<file path="config.mk">
export PLATFORM = ihp-sg13g2
export DESIGN_NAME = startup_cclk_ctrl
export DESIGN_NICKNAME = d
export VERILOG_FILES = /design/src/rtl/startup_pkg.sv /design/src/rtl/STARTUPE2.sv /design/src/rtl/cclk_pulse_gen.sv /design/src/rtl/startup_cclk_ctrl.sv
export SDC_FILE = /design/constraint.sdc
export NUM_CORES = 1
export LEC_CHECK = 0
export BUFFER_PORTS_ARGS = -buffer_cell sg13g2_buf_4
export CORE_MARGIN = 20
export CORE_UTILIZATION = 55
export CTS_BUF_LIST = sg13g2_buf_16
export CTS_CLUSTER_SIZE = 8
export DETAILED_ROUTE_END_ITERATION = 8
export GPL_TIMING_DRIVEN = 1
export PLACE_DENSITY_LB_ADDON = 0.3
export SLEW_MARGIN = 20
export SYNTH_ARGS = -nofsm -noshare
export SYNTH_HDL_FRONTEND = slang
export SYNTH_SLANG_ARGS = --single-unit
export TNS_END_PERCENT = 10
</file>
<file path="constraint.sdc">
create_clock -name i_clk -period 1.8 [get_ports i_clk]
set_clock_uncertainty 0.15 [all_clocks]
set_input_delay 0.36 -clock i_clk [delete_from_list [all_inputs] [get_ports i_clk]]
set_output_delay 0.36 -clock i_clk [all_outputs]
set_load 0.05 [all_outputs]
</file>
<file path="src/rtl/startup_pkg.sv">
// Shared types for the STARTUPE2 CCLK/DONE controller: FSM state encoding
// and the DONE pin drive modes.
package startup_pkg;

    typedef enum logic [1:0] {
        ST_WAIT     = 2'd0,
        ST_PREAMBLE = 2'd1,
        ST_IDLE     = 2'd2,
        ST_BURST    = 2'd3
    } state_e;

    localparam logic [1:0] DONE_HIZ   = 2'd0;
    localparam logic [1:0] DONE_LOW   = 2'd1;
    localparam logic [1:0] DONE_HIGH  = 2'd2;
    localparam logic [1:0] DONE_BLINK = 2'd3;

endpackage

</file>
<file path="src/rtl/STARTUPE2.sv">
// Behavioural stand-in for the Xilinx STARTUPE2 primitive. Only EOS is
// modelled; it is a plain variable the simulation environment can set to
// mimic the end of the configuration startup sequence.
module STARTUPE2 (
    input  logic CLK,
    input  logic GSR,
    input  logic GTS,
    input  logic KEYCLEARB,
    input  logic PACK,
    input  logic USRCCLKO,
    input  logic USRCCLKTS,
    input  logic USRDONEO,
    input  logic USRDONETS,
    output logic EOS
);

    logic sim_eos = 1'b0;
    logic unused_pins;

    assign EOS         = sim_eos;
    assign unused_pins = ^{CLK, GSR, GTS, KEYCLEARB, PACK, USRCCLKO,
                           USRCCLKTS, USRDONEO, USRDONETS};

endmodule

</file>
<file path="src/rtl/cclk_pulse_gen.sv">
// CCLK waveform generator: a phase counter divides clk into CCLK periods
// (high first half, low second half) and a pulse counter counts completed
// periods against a latched length. Both counters sit at zero while idle.
module cclk_pulse_gen
#(
    parameter int CCLK_DIV = 4,
    parameter int LEN_W    = 16
)
(
    input  logic             i_clk,
    input  logic             i_rst_n,
    input  logic             i_run,
    input  logic             i_load,
    input  logic [LEN_W-1:0] i_len,
    output logic             o_cclk,
    output logic             o_pulse,
    output logic             o_last,
    output logic             o_len_zero
);

    localparam int PH_W = (CCLK_DIV > 2) ? $clog2(CCLK_DIV) : 1;
    localparam logic [PH_W-1:0] PH_LAST = PH_W'(CCLK_DIV - 1);
    localparam logic [PH_W-1:0] PH_HALF = PH_W'(CCLK_DIV / 2);

    logic [PH_W-1:0]  r_phase;
    logic [LEN_W-1:0] r_cnt;
    logic [LEN_W-1:0] r_len;

    // Phase and pulse counters advance only while running; idle clears them.
    always_ff @(posedge i_clk or negedge i_rst_n) begin
        if (!i_rst_n) begin
            r_phase <= '0;
            r_cnt   <= '0;
        end else if (!i_run) begin
            r_phase <= '0;
            r_cnt   <= '0;
        end else if (r_phase == PH_LAST) begin
            r_phase <= '0;
            r_cnt   <= r_cnt + LEN_W'(1);
        end else begin
            r_phase <= r_phase + PH_W'(1);
        end
    end

    // Length is captured when a preamble or burst is accepted.
    always_ff @(posedge i_clk or negedge i_rst_n) begin
        if (!i_rst_n) begin
            r_len <= '0;
        end else if (i_load) begin
            r_len <= i_len;
        end
    end

    // A zero length suppresses every CCLK edge.
    assign o_len_zero = (r_len == '0);
    assign o_cclk     = i_run && !o_len_zero && (r_phase < PH_HALF);
    assign o_pulse    = i_run && !o_len_zero && (r_phase == PH_LAST);
    assign o_last     = o_pulse && (r_cnt == (r_len - LEN_W'(1)));

endmodule

</file>
<file path="src/rtl/startup_cclk_ctrl.sv">
// Post-configuration owner of USRCCLKO and DONE. Waits for EOS and PLL
// lock, emits a preamble of CCLK pulses, then serves CCLK bursts on a
// level request. Any loss of lock drops back to WAIT and replays the
// preamble on re-lock.
// Handshake: burst_req is a level; in IDLE it is accepted immediately,
// burst_ack pulses on the first BURST cycle, burst_done pulses on the first
// IDLE cycle after the final low phase; a held request is re-accepted after
// exactly one IDLE cycle.
module startup_cclk_ctrl
    import startup_pkg::*;
#(
    parameter int CCLK_DIV     = 4,
    parameter int PREAMBLE_CYC = 3,
    parameter int LEN_W        = 16,
    parameter int BLINK_LOG2   = 22
)
(
    input  logic             i_clk,
    input  logic             i_rst_n,
    input  logic             i_locked,
    input  logic [1:0]       i_done_mode,
    input  logic             i_burst_req,
    input  logic [LEN_W-1:0] i_burst_len,
    output logic             o_burst_ack,
    output logic             o_burst_done,
    output logic             o_busy,
    output logic             o_ready,
    output logic             o_aborted,
    output logic             o_cclk_mon,
    output logic [1:0]       o_dbg_state
);

    state_e                r_state;
    state_e                w_state_next;
    logic [1:0]            r_eos_sync;
    logic [1:0]            r_lock_sync;
    logic                  r_eos_seen;
    logic                  r_ack;
    logic                  r_done;
    logic                  r_aborted;
    logic [BLINK_LOG2-1:0] r_blink_cnt;
    logic                  r_donets;
    logic                  r_doneo;

    logic                  w_eos;
    logic                  w_eos_s;
    logic                  w_lock_s;
    logic                  w_eos_ok;
    logic                  w_run;
    logic                  w_load;
    logic [LEN_W-1:0]      w_load_len;
    logic                  w_cclk;
    logic                  w_last;
    logic                  w_len_zero;
    logic                  w_unused_pulse;

    assign w_eos_s  = r_eos_sync[1];
    assign w_lock_s = r_lock_sync[1];
    // EOS only has to be seen once per reset.
    assign w_eos_ok = r_eos_seen || w_eos_s;
    assign w_run    = (r_state == ST_PREAMBLE) || (r_state == ST_BURST);

    // Two-flop synchronisers for EOS and PLL lock, plus the sticky EOS flag.
    always_ff @(posedge i_clk or negedge i_rst_n) begin
        if (!i_rst_n) begin
            r_eos_sync  <= 2'b00;
            r_lock_sync <= 2'b00;
            r_eos_seen  <= 1'b0;
        end else begin
            r_eos_sync  <= {r_eos_sync[0], w_eos};
            r_lock_sync <= {r_lock_sync[0], i_locked};
            r_eos_seen  <= r_eos_seen || w_eos_s;
        end
    end

    // FSM state register.
    always_ff @(posedge i_clk or negedge i_rst_n) begin
        if (!i_rst_n) begin
            r_state <= ST_WAIT;
        end else begin
            r_state <= w_state_next;
        end
    end

    // Next-state and counter-load decode; lock loss overrides everything.
    always_comb begin
        w_state_next = r_state;
        w_load       = 1'b0;
        w_load_len   = '0;
        case (r_state)
            ST_WAIT: begin
                if (w_eos_ok && w_lock_s) begin
                    w_state_next = ST_PREAMBLE;
                    w_load       = 1'b1;
                    w_load_len   = LEN_W'(PREAMBLE_CYC);
                end
            end
            ST_PREAMBLE: begin
                if (w_last || w_len_zero) begin
                    w_state_next = ST_IDLE;
                end
            end
            ST_IDLE: begin
                if (i_burst_req) begin
                    w_state_next = ST_BURST;
                    w_load       = 1'b1;
                    w_load_len   = i_burst_len;
                end
            end
            ST_BURST: begin
                if (w_last || w_len_zero) begin
                    w_state_next = ST_IDLE;
                end
            end
            default: begin
                w_state_next = ST_WAIT;
            end
        endcase
        if (!w_lock_s) begin
            w_state_next = ST_WAIT;
            w_load       = 1'b0;
        end
    end

    // Handshake and abort pulses, each high for the state-entry cycle.
    always_ff @(posedge i_clk or negedge i_rst_n) begin
        if (!i_rst_n) begin
            r_ack     <= 1'b0;
            r_done    <= 1'b0;
            r_aborted <= 1'b0;
        end else begin
            r_ack     <= (r_state == ST_IDLE)  && (w_state_next == ST_BURST);
            r_done    <= (r_state == ST_BURST) && (w_state_next == ST_IDLE);
            r_aborted <= w_run && !w_lock_s;
        end
    end

    // Free-running blink counter for DONE mode 3.
    always_ff @(posedge i_clk or negedge i_rst_n) begin
        if (!i_rst_n) begin
            r_blink_cnt <= '0;
        end else begin
            r_blink_cnt <= r_blink_cnt + BLINK_LOG2'(1);
        end
    end

    // Registered DONE pin drive; reset leaves the pin released (hi-z).
    always_ff @(posedge i_clk or negedge i_rst_n) begin
        if (!i_rst_n) begin
            r_donets <= 1'b1;
            r_doneo  <= 1'b0;
        end else begin
            case (i_done_mode)
                DONE_HIZ: begin
                    r_donets <= 1'b1;
                    r_doneo  <= 1'b0;
                end
                DONE_LOW: begin
                    r_donets <= 1'b0;
                    r_doneo  <= 1'b0;
                end
                DONE_HIGH: begin
                    r_donets <= 1'b0;
                    r_doneo  <= 1'b1;
                end
                DONE_BLINK: begin
                    r_donets <= 1'b0;
                    r_doneo  <= r_blink_cnt[BLINK_LOG2-1];
                end
                default: begin
                    r_donets <= 1'b1;
                    r_doneo  <= 1'b0;
                end
            endcase
        end
    end

    cclk_pulse_gen #(
        .CCLK_DIV (CCLK_DIV),
        .LEN_W    (LEN_W)
    ) u_pulse_gen (
        .i_clk      (i_clk),
        .i_rst_n    (i_rst_n),
        .i_run      (w_run),
        .i_load     (w_load),
        .i_len      (w_load_len),
        .o_cclk     (w_cclk),
        .o_pulse    (w_unused_pulse),
        .o_last     (w_last),
        .o_len_zero (w_len_zero)
    );

    STARTUPE2 u_startup (
        .CLK       (1'b0),
        .GSR       (1'b0),
        .GTS       (1'b0),
        .KEYCLEARB (1'b1),
        .PACK      (1'b0),
        .USRCCLKO  (w_cclk),
        .USRCCLKTS (1'b0),
        .USRDONEO  (r_doneo),
        .USRDONETS (r_donets),
        .EOS       (w_eos)
    );

    assign o_burst_ack  = r_ack;
    assign o_burst_done = r_done;
    assign o_busy       = w_run;
    assign o_ready      = (r_state == ST_IDLE) || (r_state == ST_BURST);
    assign o_aborted    = r_aborted;
    assign o_cclk_mon   = w_cclk;
    assign o_dbg_state  = r_state;

endmodule

</file>
==> results.py, run 1 <==
metrics = {
    "status": {
        "status": "finished, final reports clean",
    },
    "routing": {
        "vias": 1591,
        "wire_per_inst_um": 23.3,
        "metal2_length_um": 3390,
        "drc": 0,
        "wl_metal3_um": 2670,
        "top_layer": "Metal4",
        "wl_metal4_um": 124,
        "vias_per_cell": 6.00,
        "routed_wl_um": 6180,
        "first_iter_violations": 72,
        "antenna_left": 0,
        "drt-pass1-iter-count": 4,
    },
    "grt": {
        "antenna_found_initial": 0,
        "grt_max_degree": 9,
        "grt-ovfl-total": 0,
        "grt_first_pass_wirelength_um": 10100,
        "track_usage_pct": 5.84,
        "first_global_vias": 1696,
    },
    "timing": {
        "maxSlewViolCount": 0,
        "fin_crit_ns": 1.79,
        "fmax_mhz": 557,
        "finalHoldViolCount": 0,
        "fanout_violations": 0,
        "setup_tns_ns": 0,
        "maxSlewHeadroom_pct": 89.0,
        "finalSetupViolations": 0,
        "rsz0062_at_grt": "yes",
        "whs_ns": 0.0409,
        "tightest_slew_ns": 0.276,
        "fin_crit_sh_pct": 99.7,
    },
    "power_and_ir_drop": {
        "vdd_drop_max_mv": 4.59,
        "p_switching_uw": 307,
        "pwr-share-comb_pct": 1.6,
        "p_seq_share_pct": 53.7,
        "clkPwrFrac_pct": 44.7,
        "intPower_uw": 1990,
        "p_leak_uw": 0.154,
        "swShare_pct": 13.4,
        "p_per_area_mw_per_mm2": 472,
    },
    "yosys": {
        "syn_nets": 231,
        "netlist_area_mm2": 0.00391,
        "yosys_most_used_dff": "dfrbpq_1",
        "ys_seq_area_share_pct": 51.4,
        "synth.area.top_cells": "dfrbpq_1, mux2_1, xnor2_1, xor2_1, nor2_1",
        "syn_inst": 209,
        "synth_cell_type_count": 31,
        "yosysWarnings": 1,
        "synth-seq-cells": 41,
        "yosys.area.top_type_share_pct": 51.4,
        "synth.largest_area_cell": "dfrbpq_1",
        "syn_avg_cell_area_um2": 18.7,
    },
    "final_layout": {
        "final_common_cell": "dfrbpq_1",
        "fill_cells": 268,
        "syn_to_final_growth_pct": 24.5,
        "finalInstanceArea_mm2": 0.00487,
        "final_cell_mix": "dfrbpq_1, buf_4, nor2_1, buf_1, mux2_1",
        "register_area_mm2": 0.00201,
        "drive_gt1_share_pct": 18.1,
        "final_nets": 282,
        "multi_input_area_mm2": 0.00181,
        "antenna-diode-count": 0,
    },
    "clocking": {
        "clock_tree.buffer_depth": 2,
        "cts.htree.levels": 3,
        "cts-root-buf": "buf_16",
        "clk_pin_slew_ns": 0.02,
        "holdBufCountCts": 0,
        "cts_sinks": 41,
        "numCtsBuffers": 9,
        "cts_tree": "done",
        "clk_latency_ns": 0.16,
    },
    "floorplanning": {
        "core_area_mm2": 0.00667,
        "die_w_um": 124,
        "rows": 21,
        "start_util_pct": 58.6,
        "ios": 30,
        "die-area_mm2": 0.0155,
        "dieHeight_um": 124,
        "n_tap_cell": 0,
    },
    "placed_design": {
        "dp_hpwl_um": 4610,
        "dpl_cell_area_mm2": 0.00438,
        "io_buffer_count": 27,
        "gp_congestion": 0.501,
    },
    "worst_setup_path": {
        "critPathMaxFanout": 3,
        "cp.required_ns": 1.29,
        "reg2reg_slack_ns": 0.05,
        "cp-start-kind": "flip-flop",
        "crit_arrival_ns": 1.28,
        "critPathKind": "flip-flop to output pin",
        "crit_path_end_kind": "output pin",
    },
    "run": {
        "drv_cap": 0,
    },
    "hold_path": {
        "hold_path_class": "flip-flop to flip-flop",
    },
}
cell usage after synthesis (all sizes together) (5+ instances only):
master and instances:
a21oi 6, and2 6, buf 8, dfrbpq 41, inv 7, mux2 20
nand2 10, nand4 5, nor2 25, nor3 9, nor4 5, o21ai 8
xnor2 17, xor2 15
cell families (layout without fill, tap and decap cells):
kind of cell           count (synthesis)  count (layout)  share of synthesized area (%)
AND/OR/NAND/NOR                       83              83                           20.3
flip-flops                            41              41                           51.4
XOR/XNOR                              32              32                           11.9
multiplexers                          20              20                           9.37
AO/OA/AOI/OAI                         18              18                           4.41
buffers and inverters                 15              71                           2.65
layer usage:
| metal | vias up | track usage (%) |
|---|---|---|
| Metal1 | 864 | - |
| Metal2 | 705 | 14.5 |
| Metal3 | 22 | 9.44 |
| Metal4 | 0 | 0 |
| Metal5 | - | 0 |
flip-flops by register name, indices dropped and copies added (netlist names):
name,flops
u_pulse_gen.r_cnt,16
u_pulse_gen.r_len,16
o_dbg_state,2
r_lock_sync,2
u_pulse_gen.r_phase,2
o_aborted,1
o_burst_ack,1
o_burst_done,1
repair_timing:
item / in CTS / in global routing
endpoints found under the setup margin: 1 / 4
pin swaps: 0 / 4
gates resized for setup: 1 / 3
setup buffers: 0 / 2
power by group through the flow:
stage,clock (uW),combinational [uW],sequential [uW]
6_report,1030,37.4,1230
5_1_grt,1080,40.0,1230
4_1_cts,1040,37.7,1230
3_5_place_dp,0,37.3,1240
3_3_place_gp,0,36.7,1240
2_1_floorplan,0,0.225,1240
through the flow:
step	cells	setup WS, ns	power (uW)	util, %
2_1_floorplan	209	0.0602	1240	-
3_3_place_gp	247	0.0937	1280	65.7
3_5_place_dp	247	0.0952	1280	65.7
4_1_cts	263	0.000120	2310	72.5
5_1_grt	265	-0.0376	2350	73.0
6_report	265	0.00544	2300	73.0
critical path: stages (launching register included):
cell and delay, ns:
dfrbpq_1 0.17, or4_2 0.27, nor4_2 0.16, nand3b_1 0.19, nor3_2 0.17, nor3_2 0.07, buf_8 0.10
final cells by class:
type / instances / share of cell area [%]
clock buffers: 9 / 8.38
clock inverters: 7 / 0.782
inverters: 7 / 0.782
multi-input cells: 153 / 37.2
flip-flops and latches: 41 / 41.3
repair buffers: 48 / 11.5
worst paths after layout:
check,from,endpoint,depth (start not counted)
min reg2reg,r_lock_sync[0],r_lock_sync[1],0
min in group asynchronous,i_rst_n,o_burst_ack,1
max,u_pulse_gen.r_len[5],o_cclk_mon,6
min,r_lock_sync[0],r_lock_sync[1],0
max reg2reg,u_pulse_gen.r_len[5],o_dbg_state[0],8
max in group asynchronous,i_rst_n,u_pulse_gen.r_len[7],3
(Power assumes the default switching activity.)
==> run 2, diff against run 1 <==
- CAP_MARGIN: default -> 0
- CORE_ASPECT_RATIO: default -> 0.6
==> results.py, run 2 (synthesis results as in run 1) <==
metrics = {
    "worst_setup_path": {
        "crit_buf_inv": 1,
        "slowest_delay_ns": 0.28,
        "cpLargestDelayFamily": "simple AND/OR/NAND/NOR gates",
        "reg2reg_slack_ns": 0.04,
        "crit_arrival_ns": 1.27,
        "startpoint": "u_pulse_gen.r_len[0]",
        "worstReg2RegStart": "u_pulse_gen.r_len[0]",
        "r2r_end": "o_dbg_state[0]",
        "cp_cell_sequence": "or4_1 -> nor4_2 -> nand3b_1 -> nor3_2 -> nor3_2 -> buf_8",
        "crit_path_end_kind": "output pin",
        "cpMostUsedCell": "nor3_2",
        "critPathKind": "flip-flop to output pin",
        "cp-start-kind": "flip-flop",
        "r2r.worst_path.cells": 8,
        "critPathMaxFanout": 4,
        "cp.required_ns": 1.29,
        "cpMaxStageDelayCell": "or4_1",
    },
    "final_layout": {
        "final_nets": 288,
        "antenna-diode-count": 0,
        "final_cell_mix": "dfrbpq_1, buf_4, buf_1, nor2_1, mux2_1",
        "drive_gt1_share_pct": 17.3,
        "syn_to_final_growth_pct": 25.5,
        "top_regs": "u_pulse_gen.r_cnt (16), u_pulse_gen.r_len (16)",
        "final_common_cell": "dfrbpq_1",
        "fin_cells": 271,
    },
    "clocking": {
        "cts.htree.levels": 3,
        "cts_tree": "done",
        "holdBufCountCts": 0,
        "numCtsBuffers": 9,
        "cts-root-buf": "buf_16",
        "clk_latency_ns": 0.16,
        "clock_tree.buffer_depth": 2,
        "cts_sinks": 41,
        "clk_pin_slew_ns": 0.02,
    },
    "routing": {
        "wl_metal4_um": 89,
        "drt-pass1-iter-count": 4,
        "antenna_left": 0,
        "vias_per_cell": 5.85,
        "first_iter_violations": 73,
        "routed_wl_um": 6630,
        "metal2_length_um": 3600,
        "wl_metal3_um": 2920,
        "vias": 1585,
        "wire_per_inst_um": 24.5,
        "drc": 0,
    },
    "power_and_ir_drop": {
        "p_leak_uw": 0.143,
        "p_per_area_mw_per_mm2": 471,
        "vdd_drop_max_mv": 4.14,
        "p_switching_uw": 320,
        "clkPwrFrac_pct": 45.0,
        "swShare_pct": 13.8,
        "pwr-share-comb_pct": 1.6,
        "p_seq_share_pct": 53.4,
        "intPower_uw": 1990,
    },
    "hold_path": {
        "hold_start": "r_lock_sync[0]",
        "hold_end": "r_lock_sync[1]",
        "hold_path_class": "flip-flop to flip-flop",
        "min_delay_path_depth": 0,
    },
    "grt": {
        "track_usage_pct": 6.25,
        "grt_max_degree": 9,
        "antenna_found_initial": 0,
        "first_global_vias": 1686,
        "grt-ovfl-total": 0,
        "grt_first_pass_wirelength_um": 10800,
    },
    "floorplanning": {
        "die_w_um": 149,
        "n_tap_cell": 0,
        "ios": 30,
        "dieHeight_um": 105,
        "rows": 16,
        "die-area_mm2": 0.0157,
        "core_area_mm2": 0.00656,
        "start_util_pct": 59.6,
    },
    "timing": {
        "finalWorstSetupSlack_ns": 0.0170,
        "finalSetupViolations": 0,
        "maxSlewHeadroom_pct": 89.6,
        "maxSlewViolCount": 0,
        "tightest_slew_ns": 0.260,
        "rsz0062_at_grt": "yes",
        "fmax_mhz": 561,
        "fin_crit_ns": 1.78,
        "finalHoldViolCount": 0,
        "fanout_violations": 0,
        "fin_crit_sh_pct": 99.1,
    },
    "status": {
        "status": "finished, final reports clean",
    },
    "placed_design": {
        "place_inst": 251,
        "gp_congestion": 0.518,
        "io_buffer_count": 27,
        "dp_hpwl_um": 5020,
        "post-place-ws_ns": 0.0773,
    },
    "run": {
        "drv_cap": 0,
    },
}
-- run 2: final cells by class --
class                   count  area, um^2
clock buffers               9         408
inverters                   7        38.1
fillers                   271        1650
clock inverters             7        38.1
repair buffers             54         599
flip-flops and latches     41        2010
multi-input cells         153        1810
-- run 2: per-layer routing --
metal	up-vias	track usage, %	share of wire, %
Metal1	868	-	-
Metal2	683	15.9	54
Metal3	30	9.93	44
Metal4	4	0	1.3
Metal5	-	0	0.21
-- run 2: power groups by stage --
| stage | logic [uW] | clock network (uW) | registers [uW] |
|---|---|---|---|
| 2_1_floorplan | 0.225 | 0 | 1240 |
| 3_3_place_gp | 36.6 | 0 | 1240 |
| 3_5_place_dp | 37.4 | 0 | 1240 |
| 4_1_cts | 37.6 | 1050 | 1230 |
| 5_1_grt | 39.8 | 1080 | 1230 |
| 6_report | 36.9 | 1040 | 1230 |
-- run 2: worst max path at each step --
stage                           endpoint  slack, ns  cells past startpoint
after floorplan               o_cclk_mon       0.06                      6
after global placement    o_dbg_state[0]       0.08                      7
after detailed placement  o_dbg_state[0]       0.08                      7
after CTS                     o_cclk_mon       0.01                      6
after global routing          o_cclk_mon      -0.08                      6
final                         o_cclk_mon       0.02                      6
-- run 2: per-stage QoR --
step	total power, uW	utilization, %	TNS, ns	hold WS (ns)	area [um^2]
after global routing	2350	74.8	-0.239	0.0440	4910
final	2310	74.8	0	0.0413	4910
after CTS	2320	74.2	0	0.0428	4870
after detailed placement	1280	67.1	0	0.0366	4410
after floorplan	1240	-	0	0.0336	3910
after global placement	1280	67.1	0	0.0345	4410
-- run 2: timing repair --
action,in CTS,in global routing
setup buffers,2,2
resized for setup,0,4
setup endpoints to repair,1,4
pin swaps,2,4
==> run 3, diff against run 2 <==
- PLACE_DENSITY: default -> 0.82
- PLACE_DENSITY_LB_ADDON: 0.3 -> default
==> results.py, run 3 (synthesis results as in run 1) <==
metrics = {
    "floorplanning": {
        "dieHeight_um": 105,
        "core_area_mm2": 0.00656,
        "n_tap_cell": 0,
        "die-area_mm2": 0.0157,
        "start_util_pct": 59.6,
        "ios": 30,
        "die_w_um": 149,
        "rows": 16,
    },
    "worst_setup_path": {
        "r2r.worst_path.cells": 8,
        "crit_path_end_kind": "output pin",
        "crit_arrival_ns": 1.23,
        "critPathKind": "flip-flop to output pin",
        "cp-start-kind": "flip-flop",
        "reg2reg_slack_ns": 0.10,
        "cp.required_ns": 1.29,
        "critPathMaxFanout": 2,
        "r2r_end": "o_dbg_state[0]",
        "worstReg2RegStart": "u_pulse_gen.r_len[5]",
    },
    "power_and_ir_drop": {
        "swShare_pct": 13.8,
        "p_per_area_mw_per_mm2": 474,
        "p_switching_uw": 319,
        "p_leak_uw": 0.145,
        "clkPwrFrac_pct": 45.0,
        "p_seq_share_pct": 53.4,
        "intPower_uw": 1990,
        "vdd_drop_max_mv": 2.05,
        "pwr-share-comb_pct": 1.6,
    },
    "final_layout": {
        "syn_to_final_growth_pct": 24.7,
        "drive_gt1_share_pct": 18.4,
        "final_nets": 284,
        "final_common_cell": "dfrbpq_1",
        "final_cell_mix": "dfrbpq_1, buf_4, nor2_1, buf_1, mux2_1",
        "antenna-diode-count": 0,
        "multi_input_area_mm2": 0.00182,
        "fill_cells": 258,
        "top_regs": "u_pulse_gen.r_cnt (16), u_pulse_gen.r_len (16)",
        "register_area_mm2": 0.00201,
    },
    "routing": {
        "wire_per_inst_um": 24.5,
        "antenna_left": 0,
        "drt-pass1-iter-count": 4,
        "first_iter_violations": 107,
        "vias_per_cell": 5.98,
        "drc": 0,
        "vias": 1596,
        "routed_wl_um": 6540,
    },
    "run": {
        "drv_cap": 0,
    },
    "placed_design": {
        "gp_congestion": 0.504,
        "io_buffer_count": 27,
        "post-place-ws_ns": 0.0987,
        "dp_hpwl_um": 5020,
    },
    "clocking": {
        "cts_tree": "done",
        "clk_latency_ns": 0.16,
        "numCtsBuffers": 9,
        "holdBufCountCts": 0,
        "cts-root-buf": "buf_16",
        "clk_pin_slew_ns": 0.02,
        "cts.htree.levels": 3,
        "cts_sinks": 41,
        "clock_tree.buffer_depth": 2,
    },
    "status": {
        "status": "finished, final reports clean",
    },
    "hold_path": {
        "hold_start": "r_lock_sync[0]",
        "hold_end": "r_lock_sync[1]",
        "hold_path_class": "flip-flop to flip-flop",
        "min_delay_path_depth": 0,
    },
    "timing": {
        "rsz0062_at_grt": "yes",
        "fanout_violations": 0,
        "maxSlewHeadroom_pct": 88.6,
        "finalSetupViolations": 0,
        "fin_crit_ns": 1.74,
        "setup_tns_ns": 0,
        "maxSlewViolCount": 0,
        "fmax_mhz": 576,
        "finalHoldViolCount": 0,
        "tightest_slew_ns": 0.286,
        "fin_crit_sh_pct": 96.5,
        "finalWorstSetupSlack_ns": 0.0634,
    },
    "grt": {
        "first_global_vias": 1709,
        "grt-ovfl-total": 0,
        "antenna_found_initial": 0,
        "track_usage_pct": 6.29,
        "grt_first_pass_wirelength_um": 10700,
        "grt_max_degree": 9,
    },
}
run 3: cell count changes in the layout (fill, tap and decap cells not counted), sizes merged:
cell / change
buf: -4
run 3: critical path: stages (launching register included):
cell and delay [ns]:
dfrbpq_1 0.17, or4_2 0.26, nor4_2 0.16, nand3b_1 0.17
nor3_2 0.13, nor3_1 0.06, buf_4 0.12
run 3: final cells by class:
type	count	area share [%]
Clock buffer	9	8.37
Inverter	7	0.782
Sequential cell	41	41.3
Timing Repair Buffer	50	11.5
Clock inverter	7	0.782
Multi-Input combinational cell	153	37.3
run 3: per-stage QoR:
step / util, % / area, um^2 / cells / total power [uW] / hold slack (ns)
after floorplan: - / 3910 / 209 / 1240 / 0.0336
after global placement: 66.8 / 4390 / 248 / 1280 / 0.0356
after detailed placement: 66.8 / 4390 / 248 / 1280 / 0.0380
after CTS: 73.8 / 4840 / 265 / 2320 / 0.0442
after global routing: 74.3 / 4880 / 267 / 2360 / 0.0450
final: 74.3 / 4880 / 267 / 2310 / 0.0426
run 3: worst max-delay path by stage:
| stage | start | endpoint | slack, ns | cells past startpoint |
|---|---|---|---|---|
| finish | u_pulse_gen.r_len[5] | o_cclk_mon | 0.06 | 6 |
| global route | u_pulse_gen.r_len[2] | o_cclk_mon | -0.02 | 6 |
| CTS | u_pulse_gen.r_len[2] | o_cclk_mon | 0.007 | 6 |
| detailed placement | u_pulse_gen.r_len[2] | o_dbg_state[0] | 0.1 | 7 |
| global placement | u_pulse_gen.r_len[2] | o_dbg_state[0] | 0.12 | 7 |
| floorplan | u_pulse_gen.r_len[0] | o_cclk_mon | 0.06 | 6 |
run 3: power by group through the flow:
stage | registers [uW] | logic [uW] | clock network (uW)
finish | 1230 | 36.6 | 1040
global route | 1230 | 39.9 | 1090
CTS | 1230 | 37.2 | 1050
detailed placement | 1240 | 36.9 | 0
global placement | 1240 | 36.5 | 0
floorplan | 1240 | 0.225 | 0
run 3: layer usage:
layer / wire (um) / vias up / global-route usage (%)
Metal1: - / 862 / -
Metal2: 3500 / 706 / 16.2
Metal3: 2950 / 28 / 9.81
Metal4: 93 / 0 / 0
Metal5: 0 / - / 0
run 3: repair_timing:
item | CTS | global route
setup endpoints to repair | 1 | 5
resized for setup | 0 | 4
pin swaps | 1 | 6
setup buffers | 1 | 2
